[config.mk]
export PLATFORM = ihp-sg13g2
export DESIGN_NAME = digit_entry_ctrl
export DESIGN_NICKNAME = d
export VERILOG_FILES = /design/src/rtl/digit_entry_pkg.sv /design/src/rtl/button_conditioner.sv /design/src/rtl/digit_entry_ctrl.sv
export SDC_FILE = /design/constraint.sdc
export NUM_CORES = 1
export LEC_CHECK = 0
export ABC_AREA = 0
export ABC_CLOCK_PERIOD_IN_PS = 1340
export BUFFER_PORTS_ARGS = -buffer_cell sg13g2_buf_2
export CORE_ASPECT_RATIO = 0.75
export CORE_MARGIN = 25
export CORE_UTILIZATION = 49
export DETAILED_ROUTE_END_ITERATION = 8
export GPL_ROUTABILITY_DRIVEN = 0
export PLACE_DENSITY_LB_ADDON = 0.25
export RECOVER_POWER = 25
export SLEW_MARGIN = 40
export SYNTH_ARGS = -nofsm -noshare
export SYNTH_HDL_FRONTEND = slang
export SYNTH_SLANG_ARGS = --single-unit
[constraint.sdc]
create_clock -name clk -period 1.34 [get_ports clk]
set_input_delay 0.268 -clock clk [delete_from_list [all_inputs] [get_ports clk]]
set_output_delay 0.268 -clock clk [all_outputs]
set_load 0.05 [all_outputs]
[src/rtl/digit_entry_pkg.sv]
// digit_entry_pkg: shared types and widths for the digit entry controller.
// Provides the FSM state enum and the digit/select/depth constants.
package digit_entry_pkg;
    localparam int DIGIT_W = 3;
    localparam int SEL_W = 2;
    localparam int NUM_DIGITS = 4;
    typedef enum logic [1:0] {IDLE, WRITE, CLEAR} state_t;
endpackage

[src/rtl/button_conditioner.sv]
// button_conditioner: synchronizes, debounces and edge-detects one raw push button.
// Ports: clk, reset (sync, active-high), btn (raw async input),
//        evt (one-cycle registered pulse on each accepted press).
module button_conditioner #(
    parameter int DEBOUNCE_CYCLES = 500000
) (
    input  logic clk,
    input  logic reset,
    input  logic btn,
    output logic evt
);
    localparam int CW = $clog2(DEBOUNCE_CYCLES + 1);
    localparam logic [CW-1:0] LAST = CW'(DEBOUNCE_CYCLES - 1);
    localparam logic [CW-1:0] TERM = CW'(DEBOUNCE_CYCLES);
    logic [1:0] sync;
    logic level, level_q;
    logic [CW-1:0] cnt;
    always_ff @(posedge clk) begin
        if (reset) begin
            sync <= '0;
            level <= 1'b0;
            level_q <= 1'b0;
            evt <= 1'b0;
            cnt <= '0;
        end else begin
            sync <= {sync[0], btn};
            level_q <= level;
            evt <= level & ~level_q;
            // Level flips on the DEBOUNCE_CYCLES-th consecutive disagreeing cycle;
            // the counter then parks at terminal count until the two agree again.
            if (sync[1] == level) begin
                cnt <= '0;
            end else begin
                if (cnt == LAST) level <= sync[1];
                if (cnt != TERM) cnt <= cnt + 1'b1;
            end
        end
    end
endmodule

[src/rtl/digit_entry_ctrl.sv]
// digit_entry_ctrl: turns enter/clear button presses into digit register writes.
// Ports: clk, reset (sync, active-high), sw_num (digit value switches),
//        btn_enter / btn_clear (raw buttons), num / sel / wr (registered write
//        port), busy (clear burst active), cursor (next enter position).
module digit_entry_ctrl
    import digit_entry_pkg::*;
#(
    parameter int DEBOUNCE_CYCLES = 500000
) (
    input  logic               clk,
    input  logic               reset,
    input  logic [DIGIT_W-1:0] sw_num,
    input  logic               btn_enter,
    input  logic               btn_clear,
    output logic [DIGIT_W-1:0] num,
    output logic [SEL_W-1:0]   sel,
    output logic               wr,
    output logic               busy,
    output logic [SEL_W-1:0]   cursor
);
    localparam logic [SEL_W-1:0] LAST_SEL = SEL_W'(NUM_DIGITS - 1);
    logic ent_evt, clr_evt;
    state_t state, state_n;
    logic [SEL_W-1:0] cursor_n, idx, idx_n, sel_n;
    logic [DIGIT_W-1:0] num_n;
    logic wr_n, busy_n;

    button_conditioner #(.DEBOUNCE_CYCLES(DEBOUNCE_CYCLES)) u_enter (
        .clk(clk), .reset(reset), .btn(btn_enter), .evt(ent_evt)
    );
    button_conditioner #(.DEBOUNCE_CYCLES(DEBOUNCE_CYCLES)) u_clear (
        .clk(clk), .reset(reset), .btn(btn_clear), .evt(clr_evt)
    );

    always_ff @(posedge clk) begin
        if (reset) begin
            state <= IDLE;
            cursor <= '0;
            idx <= '0;
            num <= '0;
            sel <= '0;
            wr <= 1'b0;
            busy <= 1'b0;
        end else begin
            state <= state_n;
            cursor <= cursor_n;
            idx <= idx_n;
            num <= num_n;
            sel <= sel_n;
            wr <= wr_n;
            busy <= busy_n;
        end
    end

    // The first write of either kind is launched on the IDLE transition so wr
    // appears one cycle after the event; events outside IDLE are ignored.
    always_comb begin
        state_n = state;
        cursor_n = cursor;
        idx_n = idx;
        num_n = num;
        sel_n = sel;
        wr_n = 1'b0;
        busy_n = 1'b0;
        case (state)
            IDLE: begin
                if (clr_evt) begin
                    state_n = CLEAR;
                    wr_n = 1'b1;
                    busy_n = 1'b1;
                    num_n = '0;
                    sel_n = '0;
                    idx_n = SEL_W'(1);
                end else if (ent_evt) begin
                    state_n = WRITE;
                    wr_n = 1'b1;
                    num_n = sw_num;
                    sel_n = cursor;
                end
            end
            WRITE: begin
                cursor_n = cursor + 1'b1;
                state_n = IDLE;
            end
            CLEAR: begin
                wr_n = 1'b1;
                busy_n = 1'b1;
                sel_n = idx;
                idx_n = idx + 1'b1;
                if (idx == LAST_SEL) begin
                    cursor_n = '0;
                    state_n = IDLE;
                end
            end
            default: state_n = IDLE;
        endcase
    end
endmodule

==> run summary, run 1 <==
Status - complete, but fails checks
Failing checks - fanout limit
VDD IR max - 6.37 mV
RSZ-0062 raised after global routing - false
Clock sink total - 61
Crit-path cells - and4_1 > nand2_1 > nor4_1 > mux2_1
Die Wd - 170 µm
Largest family of logic cells by synthesized area - simple AND/OR/NAND/NOR gates
Register-to-register setup slack - 0.18 ns
GRT Total Usage - 4.37%
Post-CTS Resized - 0
Startpoint types - register
Vias in the first global route - 2242
Leak Pwr - 280 nW
WL per Instance - 18.0 µm
H-Tree Level Count - 4
Post-Route Setup TNS - 0 ns
# port buffers - 15
Root buffer cell - buf_4
Die footprint - 0.0237 mm²
Final cell count without fillers - 389
Cells on worst reg2reg path - 4
Area share of the largest cell type after synthesis - 56.7%
Worst setup path class - register to register
Area added between synthesis and finish - 18.4%
Post-CTS Hold Buffers - 0
CTS Buf Count - 17
Row cnt - 23
Highest net fanout along the worst path - 7
Max clock buf depth - 2
Delay of the slowest critical-path stage - 0.27 ns
Worst EP required - 1.55 ns
CP Capture Type - register
Fillers - 554
Final hold vios - 0
Via count - 2156
Share of cells above drive strength 1 - 8.23%
1st-iter DRT viols - 168
Largest net degree at the start of global routing - 17
Dpl cells - 369
Final Max Tran Viols - 0
Worst-Skew Late Latency - 0.33 ns
Top_reg_cell synth - dfrbpq_1
Worst-Margin Slew - 0.219 ns
Max Freq - 0.863 GHz
Top post-synthesis cells by count - dfrbpq_1 (61), nor2_1 (39), xnor2_1 (19)
Cell count after synthesis - 293
CTS tree - built
Post-synthesis xor/xnor area fraction - 8.53%
Synth Area per Inst - 18.0 µm²
Tap Count - 0
Pwr Density - 629 mW/mm²
Initial Util - 50.9%
Post-synthesis sequential area ratio - 56.7%
Final HPWL DP - 5160 µm
Crit-path slowest cell - and4_1
Antenna viol nets, final - 0
Metal2 Wirelength - 3470 µm
Grt ovf - 0
Hold path cells - 2
Simple-gate portion of the synthesized area - 25.7%
Die Y - 140 µm
Mux cell area share after synthesis - 1.03%
Post-layout minimum cycle time - 1.16 ns
IO Count - 16
Compound-Gate Fraction of Synth Area - 4.54%
Metal3 WL - 3490 µm
Mapped Area - 0.00527 mm²
FF+latch count, synth - 61
First-pass GRT wire length - 11900 µm
Core ar. - 0.0103 mm²
Final Setup Violations - 0
Max-fanout violation count - 1
Worst slew margin - 91.3%
Maxcap violations - 0
Nets@finish - 395
Layout Skew - 0.00515 ns
DR vias/cell - 5.54
Most common cell in the synthesized netlist - dfrbpq_1
Worst hold-check path type - input port to register
Residual DRC - 0
Cell variety after synth - 29
Yosys warning total - 1
WL Metal4 - 26 µm
Ant. Diodes - 0
WL final - 6990 µm
Setup Fix Bufs, Post-CTS - 0
First-pass DRT Iterations - 4
CP arrival - 1.37 ns
CTS clock-pin slew for the worst setup and hold paths - 0.03 ns
Top cells by area, synth - dfrbpq_1 (57%), nor2_1 (5.4%), xnor2_1 (5.2%), xor2_1 (3.3%), nor4_1 (2.9%)
Initial antenna violation count - 0
Synth area leader - dfrbpq_1
Tcrit/Tclk final - 86.5%
-- metal layers --
layer | GRT usage [%] | share of wire (%) | vias up
Metal1 | - | - | 1186
Metal2 | 9.67 | 50 | 962
Metal3 | 7.95 | 50 | 8
Metal4 | 0 | 0.37 | 0
Metal5 | 0 | 0 | -
-- registers in the layout, summed over array words and instances (netlist names), 2 cells and up --
| name | count |
|---|---|
| cursor | 2 |
| u_clear.sync | 2 |
| u_clear.cnt | 19 |
| u_enter.sync | 2 |
| num | 3 |
| u_enter.cnt | 19 |
| idx | 2 |
| sel | 2 |
| state | 2 |
-- worst paths after layout --
| kind | from | to |
|---|---|---|
| max | u_clear.cnt[1] | u_clear.level |
| min | btn_clear | u_clear.sync[0] |
| max reg2reg | u_clear.cnt[1] | u_clear.level |
| min reg2reg | u_clear.level_q | u_clear.evt |
-- cell type report --
type | instances | area, µm² | area share, %
flip-flops and latches | 61 | 2990 | 47.9
clock buffers | 17 | 392 | 6.28
clock inverters | 3 | 16.3 | 0.261
multi-input cells | 205 | 2100 | 33.6
tie cells | 61 | 443 | 7.09
inverters | 13 | 70.8 | 1.13
repair buffers | 29 | 236 | 3.78
-- worst max-delay path, delay by kind of cell, from the launching register on --
| family | cells | cell delay, ns |
|---|---|---|
| AND/OR/NAND/NOR | 3 | 0.60 |
| flip-flops | 1 | 0.24 |
| multiplexers | 1 | 0.20 |
-- cells in the final DEF (no fill, tap or decap) --
cell       n
nor2_1    39
mux2_1     3
buf_2     14
nor4_2     1
and2_1     5
nand2b_1   3
nand3_1   12
nor2b_1   15
buf_8     16
or4_1      3
buf_4      1
inv_1     16
nor4_1    14
buf_1     15
o21ai_1    8
a21oi_1   12
nand3b_1   3
xor2_1    12
and3_1     1
xnor2_1   19
or2_1      3
a221oi_1   1
and4_1     3
dfrbpq_1  61
a22oi_1    4
or3_1      4
nand2_1   12
nor3_1    15
nand4_1   13
tiehi     61
-- logic make-up after synthesis --
group,after synthesis
simple gates,146
mux,3
buf+inv,26
xor+xnor,31
flops,61
other cells,1
compound gates,25
-- through the flow --
step | utilization, % | total power (W) | setup slack, ns | instance area [µm²] | hold WS (ns)
finish | 60.3 | 0.00393 | 0.181 | 6250 | 0.0899
global route | 60.3 | 0.00406 | 0.112 | 6250 | 0.0683
CTS | 60.4 | 0.00396 | 0.178 | 6250 | 0.0774
detailed placement | 56.4 | 0.00254 | 0.181 | 5840 | 0.219
global placement | 56.4 | 0.00254 | 0.183 | 5840 | 0.218
floorplan | - | 0.00253 | 0.287 | 5710 | 0.214
-- power breakdown --
group	switching (W)	internal (W)
registers	0.00000300	0.00247
logic	0.0000335	0.0000130
clock network	0.000507	0.000904
total	0.000544	0.00339
No activity file was read; power rests on OpenSTA's default activity.
==> run 2, diff against run 1 <==
- SETUP_SLACK_MARGIN: default -> 0.4
- SKIP_LAST_GASP: default -> 1
==> run 2 against run 1 <==
Net effect: the flow still finishes with violations (fanout limit); largest power group unchanged; cell area up 17%; critical endpoint is now u_enter.cnt[17]; clock-buffer cell count up 12; clock power up 9.9%; sequential power about the same; die area unchanged.
==> run summary, run 2 (synthesis results as in run 1) <==
Initial antenna violation count - 0 (unchanged)
Crit-path cells - nand4_1 > or4_1 > or3_1 > a21oi_1
CTS tree - built
H-Tree Level Count - 4 (unchanged)
Delay of the slowest critical-path stage - 0.30 ns (+0.03 ns)
First-pass GRT wire length - 15000 µm (+26%)
Max-fanout violation count - 1 (unchanged)
GRT Total Usage - 5.43% (+1.1 points)
Failing checks - fanout limit
Area added between synthesis and finish - 38.1%
Initial Util - 50.9% (unchanged)
Worst EP required - 1.55 ns (about the same)
Largest net degree at the start of global routing - 17 (unchanged)
Tcrit/Tclk final - 78.9% (-7.6 points)
Core ar. - 0.0103 mm² (unchanged)
Status - complete, but fails checks
Most frequent cells in the layout - buf_1 (77), tiehi (61), nor2_1 (36)
Fillers - 464 (-16%)
Worst hold-check path type - input port to register
IO Count - 16 (unchanged)
VDD IR max - 7.18 mV (+13%)
WL final - 9690 µm (+39%)
Die Y - 140 µm (unchanged)
Highest net fanout along the worst path - 6 (-1)
First-pass DRT Iterations - 5 (+1)
Area after DPL - 0.00587 mm² (+0.59%)
Die footprint - 0.0237 mm² (unchanged)
Max clock buf depth - 2 (unchanged)
Worst-Skew Late Latency - 0.33 ns (about the same)
WP buf/inv - 0 (unchanged)
Via count - 2602 (+21%)
CTS Buf Count - 17 (unchanged)
Row cnt - 23 (unchanged)
Grt ovf - 0 (unchanged)
Clock sink total - 61 (unchanged)
Final HPWL DP - 5620 µm (+8.9%)
Vias in the first global route - 2641 (+18%)
Tap Count - 0 (unchanged)
Leak Pwr - 239 nW (-15%)
Startpoint types - register
Layout Skew - 0.00432 ns (-0.000834 ns)
Delay-heaviest family, CP - simple AND/OR/NAND/NOR gates
Final Max Tran Viols - 0 (unchanged)
Ant. Diodes - 0 (unchanged)
Final hold vios - 0 (unchanged)
Crit-path slowest cell - or4_1
1st-iter DRT viols - 213 (+27%)
Final Setup Violations - 0 (unchanged)
CP Capture Type - register
RSZ-0062 raised after global routing - true
Die Wd - 170 µm (unchanged)
Largest regs - u_clear.cnt: 19 flops, u_enter.cnt: 19 flops, num: 3 flops
DR vias/cell - 5.55 (+0.10%)
Nets@finish - 463 (+17%)
Post-Route Setup TNS - 0 ns (unchanged)
CP arrival - 1.27 ns (-0.10 ns)
Commonest non-fill, non-tap cell in the layout - buf_1
Antenna viol nets, final - 0 (unchanged)
CTS clock-pin slew for the worst setup and hold paths - 0.03 ns (about the same)
Max Freq - 0.946 GHz (+9.6%)
Post-layout minimum cycle time - 1.06 ns (-0.102 ns)
Residual DRC - 0 (unchanged)
Share of cells above drive strength 1 - 22.4% (+14 points)
Root buffer cell - buf_4
Design area - 0.00728 mm² (+17%)
# port buffers - 15 (unchanged)
Worst slew margin - 92.0% (+0.75 points)
Pwr Density - 561 mW/mm² (-11%)
Worst-Margin Slew - 0.201 ns (-0.0188 ns)
WL per Instance - 20.7 µm (+15%)
Maxcap violations - 0 (unchanged)
Worst setup path class - register to register
==> run 2: changes by cell type in the layout (fill, tap and decap cells not counted), sizes merged <==
cell | previous run | this run
buf | 46 | 126
==> run 2: layout make-up <==
cell class | count | area [µm²] | share of cell area (%)
Inverter | 13 | 70.8 | 0.972
Sequential cell | 61 | 3040 | 41.8
Clock inverter | 3 | 16.3 | 0.224
Tie cell | 61 | 443 | 6.08
Clock buffer | 29 | 479 | 6.58
Timing Repair Buffer | 97 | 943 | 13.0
Multi-Input combinational cell | 205 | 2280 | 31.4
==> run 2: routing by layer <==
layer   vias up  routed length [µm]  track usage, %
Metal1     1344                   -               -
Metal2     1196                5350            13.4
Metal3       62                4120            8.67
Metal4        0                 221           0.152
Metal5        -                   0               0
==> run 2: final timing paths <==
kind | startpoint | slack, ns | end | depth (start not counted)
max | u_enter.cnt[10] | 0.28 | u_enter.cnt[17] | 4
min | btn_clear | 0.09 | u_clear.sync[0] | 2
max reg2reg | u_enter.cnt[10] | 0.28 | u_enter.cnt[17] | 4
min reg2reg | u_clear.level_q | 0.22 | u_clear.evt | 1
==> run 2: where the power goes <==
part	total [W]	internal [W]	switching, W
clock network	0.00155	0.00101	0.000549
registers	0.00248	0.00247	0.00000252
logic	0.0000525	0.0000145	0.0000379
==> run 2: through the flow <==
| step | util [%] | setup WS, ns | hold slack (ns) | instances | power [W] |
|---|---|---|---|---|---|
| 5_1_grt | 70.3 | 0.216 | 0.0673 | 469 | 0.00420 |
| 3_5_place_dp | 56.7 | 0.202 | 0.220 | 367 | 0.00254 |
| 2_1_floorplan | - | 0.317 | 0.214 | 353 | 0.00253 |
| 3_3_place_gp | 56.7 | 0.237 | 0.217 | 367 | 0.00254 |
| 4_1_cts | 67.5 | 0.290 | 0.0797 | 452 | 0.00409 |
| 6_report | 70.3 | 0.283 | 0.0874 | 469 | 0.00408 |
==> run 2: what timing repair did <==
| action | in CTS | in global routing |
|---|---|---|
| resized for setup | 46 | 36 |
| pin swaps | 25 | 26 |
| hold endpoints to repair | 0 | 0 |
| setup endpoints to repair | 39 | 43 |
| hold buffers | 0 | 0 |
| cloned | 0 | 0 |
| setup buffers | 53 | 17 |
==> run 3, diff against run 2 <==
- ABC_CLOCK_PERIOD_IN_PS: 1340 -> 1100
- clock period: 1.34 -> 1.1 ns (I/O delays scaled with it)
==> run 3 against run 2 <==
Net effect: the run ends with fanout limit, setup timing unresolved; clock-buffer cell count decreased by 1; sequential power increased by 22%; combinational power up 37%; non-clock buffer count increased by 37; utilization increased by 4.9 points; register-to-register slack got worse by 0.32 ns; largest cell class unchanged; largest power group unchanged.
==> run summary, run 3 (synthesis results as in run 1) <==
Clock sink total - 61 (unchanged)
Ant. Diodes - 0 (unchanged)
H-Tree Level Count - 4 (unchanged)
Critical Path Source - u_clear.cnt[7]
Antenna viol nets, final - 0 (unchanged)
Final Max Tran Viols - 0 (unchanged)
Launch point of the worst reg-to-reg path - u_clear.cnt[7]
Delay of the slowest critical-path stage - 0.20 ns (-0.10 ns)
Maxcap violations - 0 (unchanged)
Core Util, Final - 75.2% (+4.9 points)
Root buffer cell - buf_4
1st-iter DRT viols - 262 (+23%)
Via count - 2752 (+5.8%)
CTS tree - built
Worst-Margin Slew - 0.220 ns (+0.0199 ns)
Design area - 0.00779 mm² (+7.0%)
Hold_sp - btn_enter
GRT Metal3 Usage - 8.54% (-0.13 points)
DR vias/cell - 5.45 (-1.8%)
Commonest non-fill, non-tap cell in the layout - buf_1
CTS Buf Count - 17 (unchanged)
Die Wd - 170 µm (unchanged)
Grt ovf - 0 (unchanged)
Nets@finish - 500 (+8.0%)
Worst hold-check path type - input port to register
Initial antenna violation count - 0 (unchanged)
Final hold vios - 0 (unchanged)
Startpoint types - register
First-pass DRT Iterations - 4 (-1)
GRT Total Usage - 5.85% (+0.42 points)
Share of cells above drive strength 1 - 28.1% (+5.7 points)
RSZ-0062 raised after global routing - true
WL final - 11000 µm (+14%)
# port buffers - 15 (unchanged)
Post-CTS Hold Buffers - 0 (unchanged)
Leak Pwr - 221 nW (-7.3%)
Crit-path cells - buf_2 > nor4_2 > nand4_1 > buf_1 > nor4_2 > mux2_1
Final WS setup - -0.0362 ns (-0.319 ns)
Worst slew margin - 91.2% (-0.79 points)
Die footprint - 0.0237 mm² (unchanged)
Initial Util - 50.9% (unchanged)
Worst-Skew Late Latency - 0.33 ns (about the same)
Largest regs - u_clear.cnt: 19 flops, u_enter.cnt: 19 flops, num: 3 flops
Metal4 usage - 0.0569% (-0.095 points)
CP Capture Type - register
GRT busiest layer - Metal2
Tcrit/Tclk final - 103% (+24 points)
Max clock buf depth - 2 (unchanged)
Layout Skew - 0.00414 ns (-0.000174 ns)
IO Count - 16 (unchanged)
Area added between synthesis and finish - 47.7%
CP arrival - 1.35 ns (+0.08 ns)
Highest net fanout along the worst path - 4 (-2)
Vias in the first global route - 2675 (+1.3%)
Worst EP required - 1.31 ns (-0.24 ns)
Residual DRC - 0 (unchanged)
VDD IR max - 13.4 mV (+87%)
Metal2 Usage GRT - 15.6% (+2.2 points)
Final Setup Violations - 2 (+2)
Post-layout minimum cycle time - 1.14 ns (+0.0788 ns)
Final HPWL DP - 5850 µm (+4.0%)
Pwr Density - 636 mW/mm² (+13%)
Max Freq - 0.880 GHz (-6.9%)
Crit-path slowest cell - dfrbpq_2
Core ar. - 0.0103 mm² (unchanged)
First-pass GRT wire length - 16000 µm (+6.6%)
Row cnt - 23 (unchanged)
Max-fanout violation count - 1 (unchanged)
Most frequent cells in the layout - buf_1 (101), tiehi (61), dfrbpq_2 (37)
Die Y - 140 µm (unchanged)
Largest net degree at the start of global routing - 17 (unchanged)
Most used cell, CP - nor4_2
Status - complete, but fails checks
Tap Count - 0 (unchanged)
Worst setup path class - register to register
Area after DPL - 0.00603 mm² (+2.7%)
Failing checks - fanout limit, setup timing
WL per Instance - 21.9 µm (+5.9%)
CTS clock-pin slew for the worst setup and hold paths - 0.03 ns (about the same)
[run 3: cell types whose count changed in the layout (fill, tap and decap cells not counted), sizes merged]
cell,previous run,this run
buf,126,162
[run 3: power breakdown]
group	switching, W	internal (W)
Combinational	0.0000489	0.0000228
Sequential	0.00000276	0.00302
Clock	0.000652	0.00121
[run 3: final timing paths]
kind | endpoint | slack [ns] | depth (start not counted)
worst min register to register | u_clear.evt | 0.23 | 1
worst min-delay path | u_enter.sync[0] | 0.05 | 2
worst max-delay path | u_clear.level | -0.04 | 6
worst max register to register | u_clear.level | -0.04 | 6
[run 3: area by class of cell]
class	count	area [µm²]
Sequential cell	61	3060
Fill cell	402	2560
Multi-Input combinational cell	205	2390
Timing Repair Buffer	134	1340
Clock buffer	28	472
Tie cell	61	443
Inverter	13	70.8
Clock inverter	3	16.3
[run 3: critical path, delay by kind of cell (launching register included)]
family                 cells  cell delay (ns)
buffers and inverters      2             0.21
multiplexers               1             0.19
AND/OR/NAND/NOR            3             0.42
flip-flops                 1             0.20
[run 3: metal layers]
| layer | wire, µm | vias up |
|---|---|---|
| Metal1 | - | 1407 |
| Metal2 | 6210 | 1251 |
| Metal3 | 4320 | 94 |
| Metal4 | 518 | 0 |
| Metal5 | 0 | - |
[run 3: through the flow]
stage / std cells / setup slack [ns] / TNS [ns] / total power [W] / hold WS, ns
after global routing: 505 / -0.0623 / -0.145 / 0.00512 / 0.0181
after CTS: 469 / 0.0921 / 0 / 0.00499 / 0.0340
after detailed placement: 379 / 0.0131 / 0 / 0.00310 / 0.220
after global placement: 379 / 0.0362 / 0 / 0.00310 / 0.218
final: 505 / -0.0362 / -0.0435 / 0.00496 / 0.0460
after floorplan: 353 / 0.0792 / 0 / 0.00310 / 0.214
[run 3: timing repair]
item / in CTS / in global routing
pin swaps: 48 / 49
gates cloned: 0 / 0
setup buffers: 59 / 36
gates resized for setup: 86 / 17
setup endpoints to repair: 60 / 60
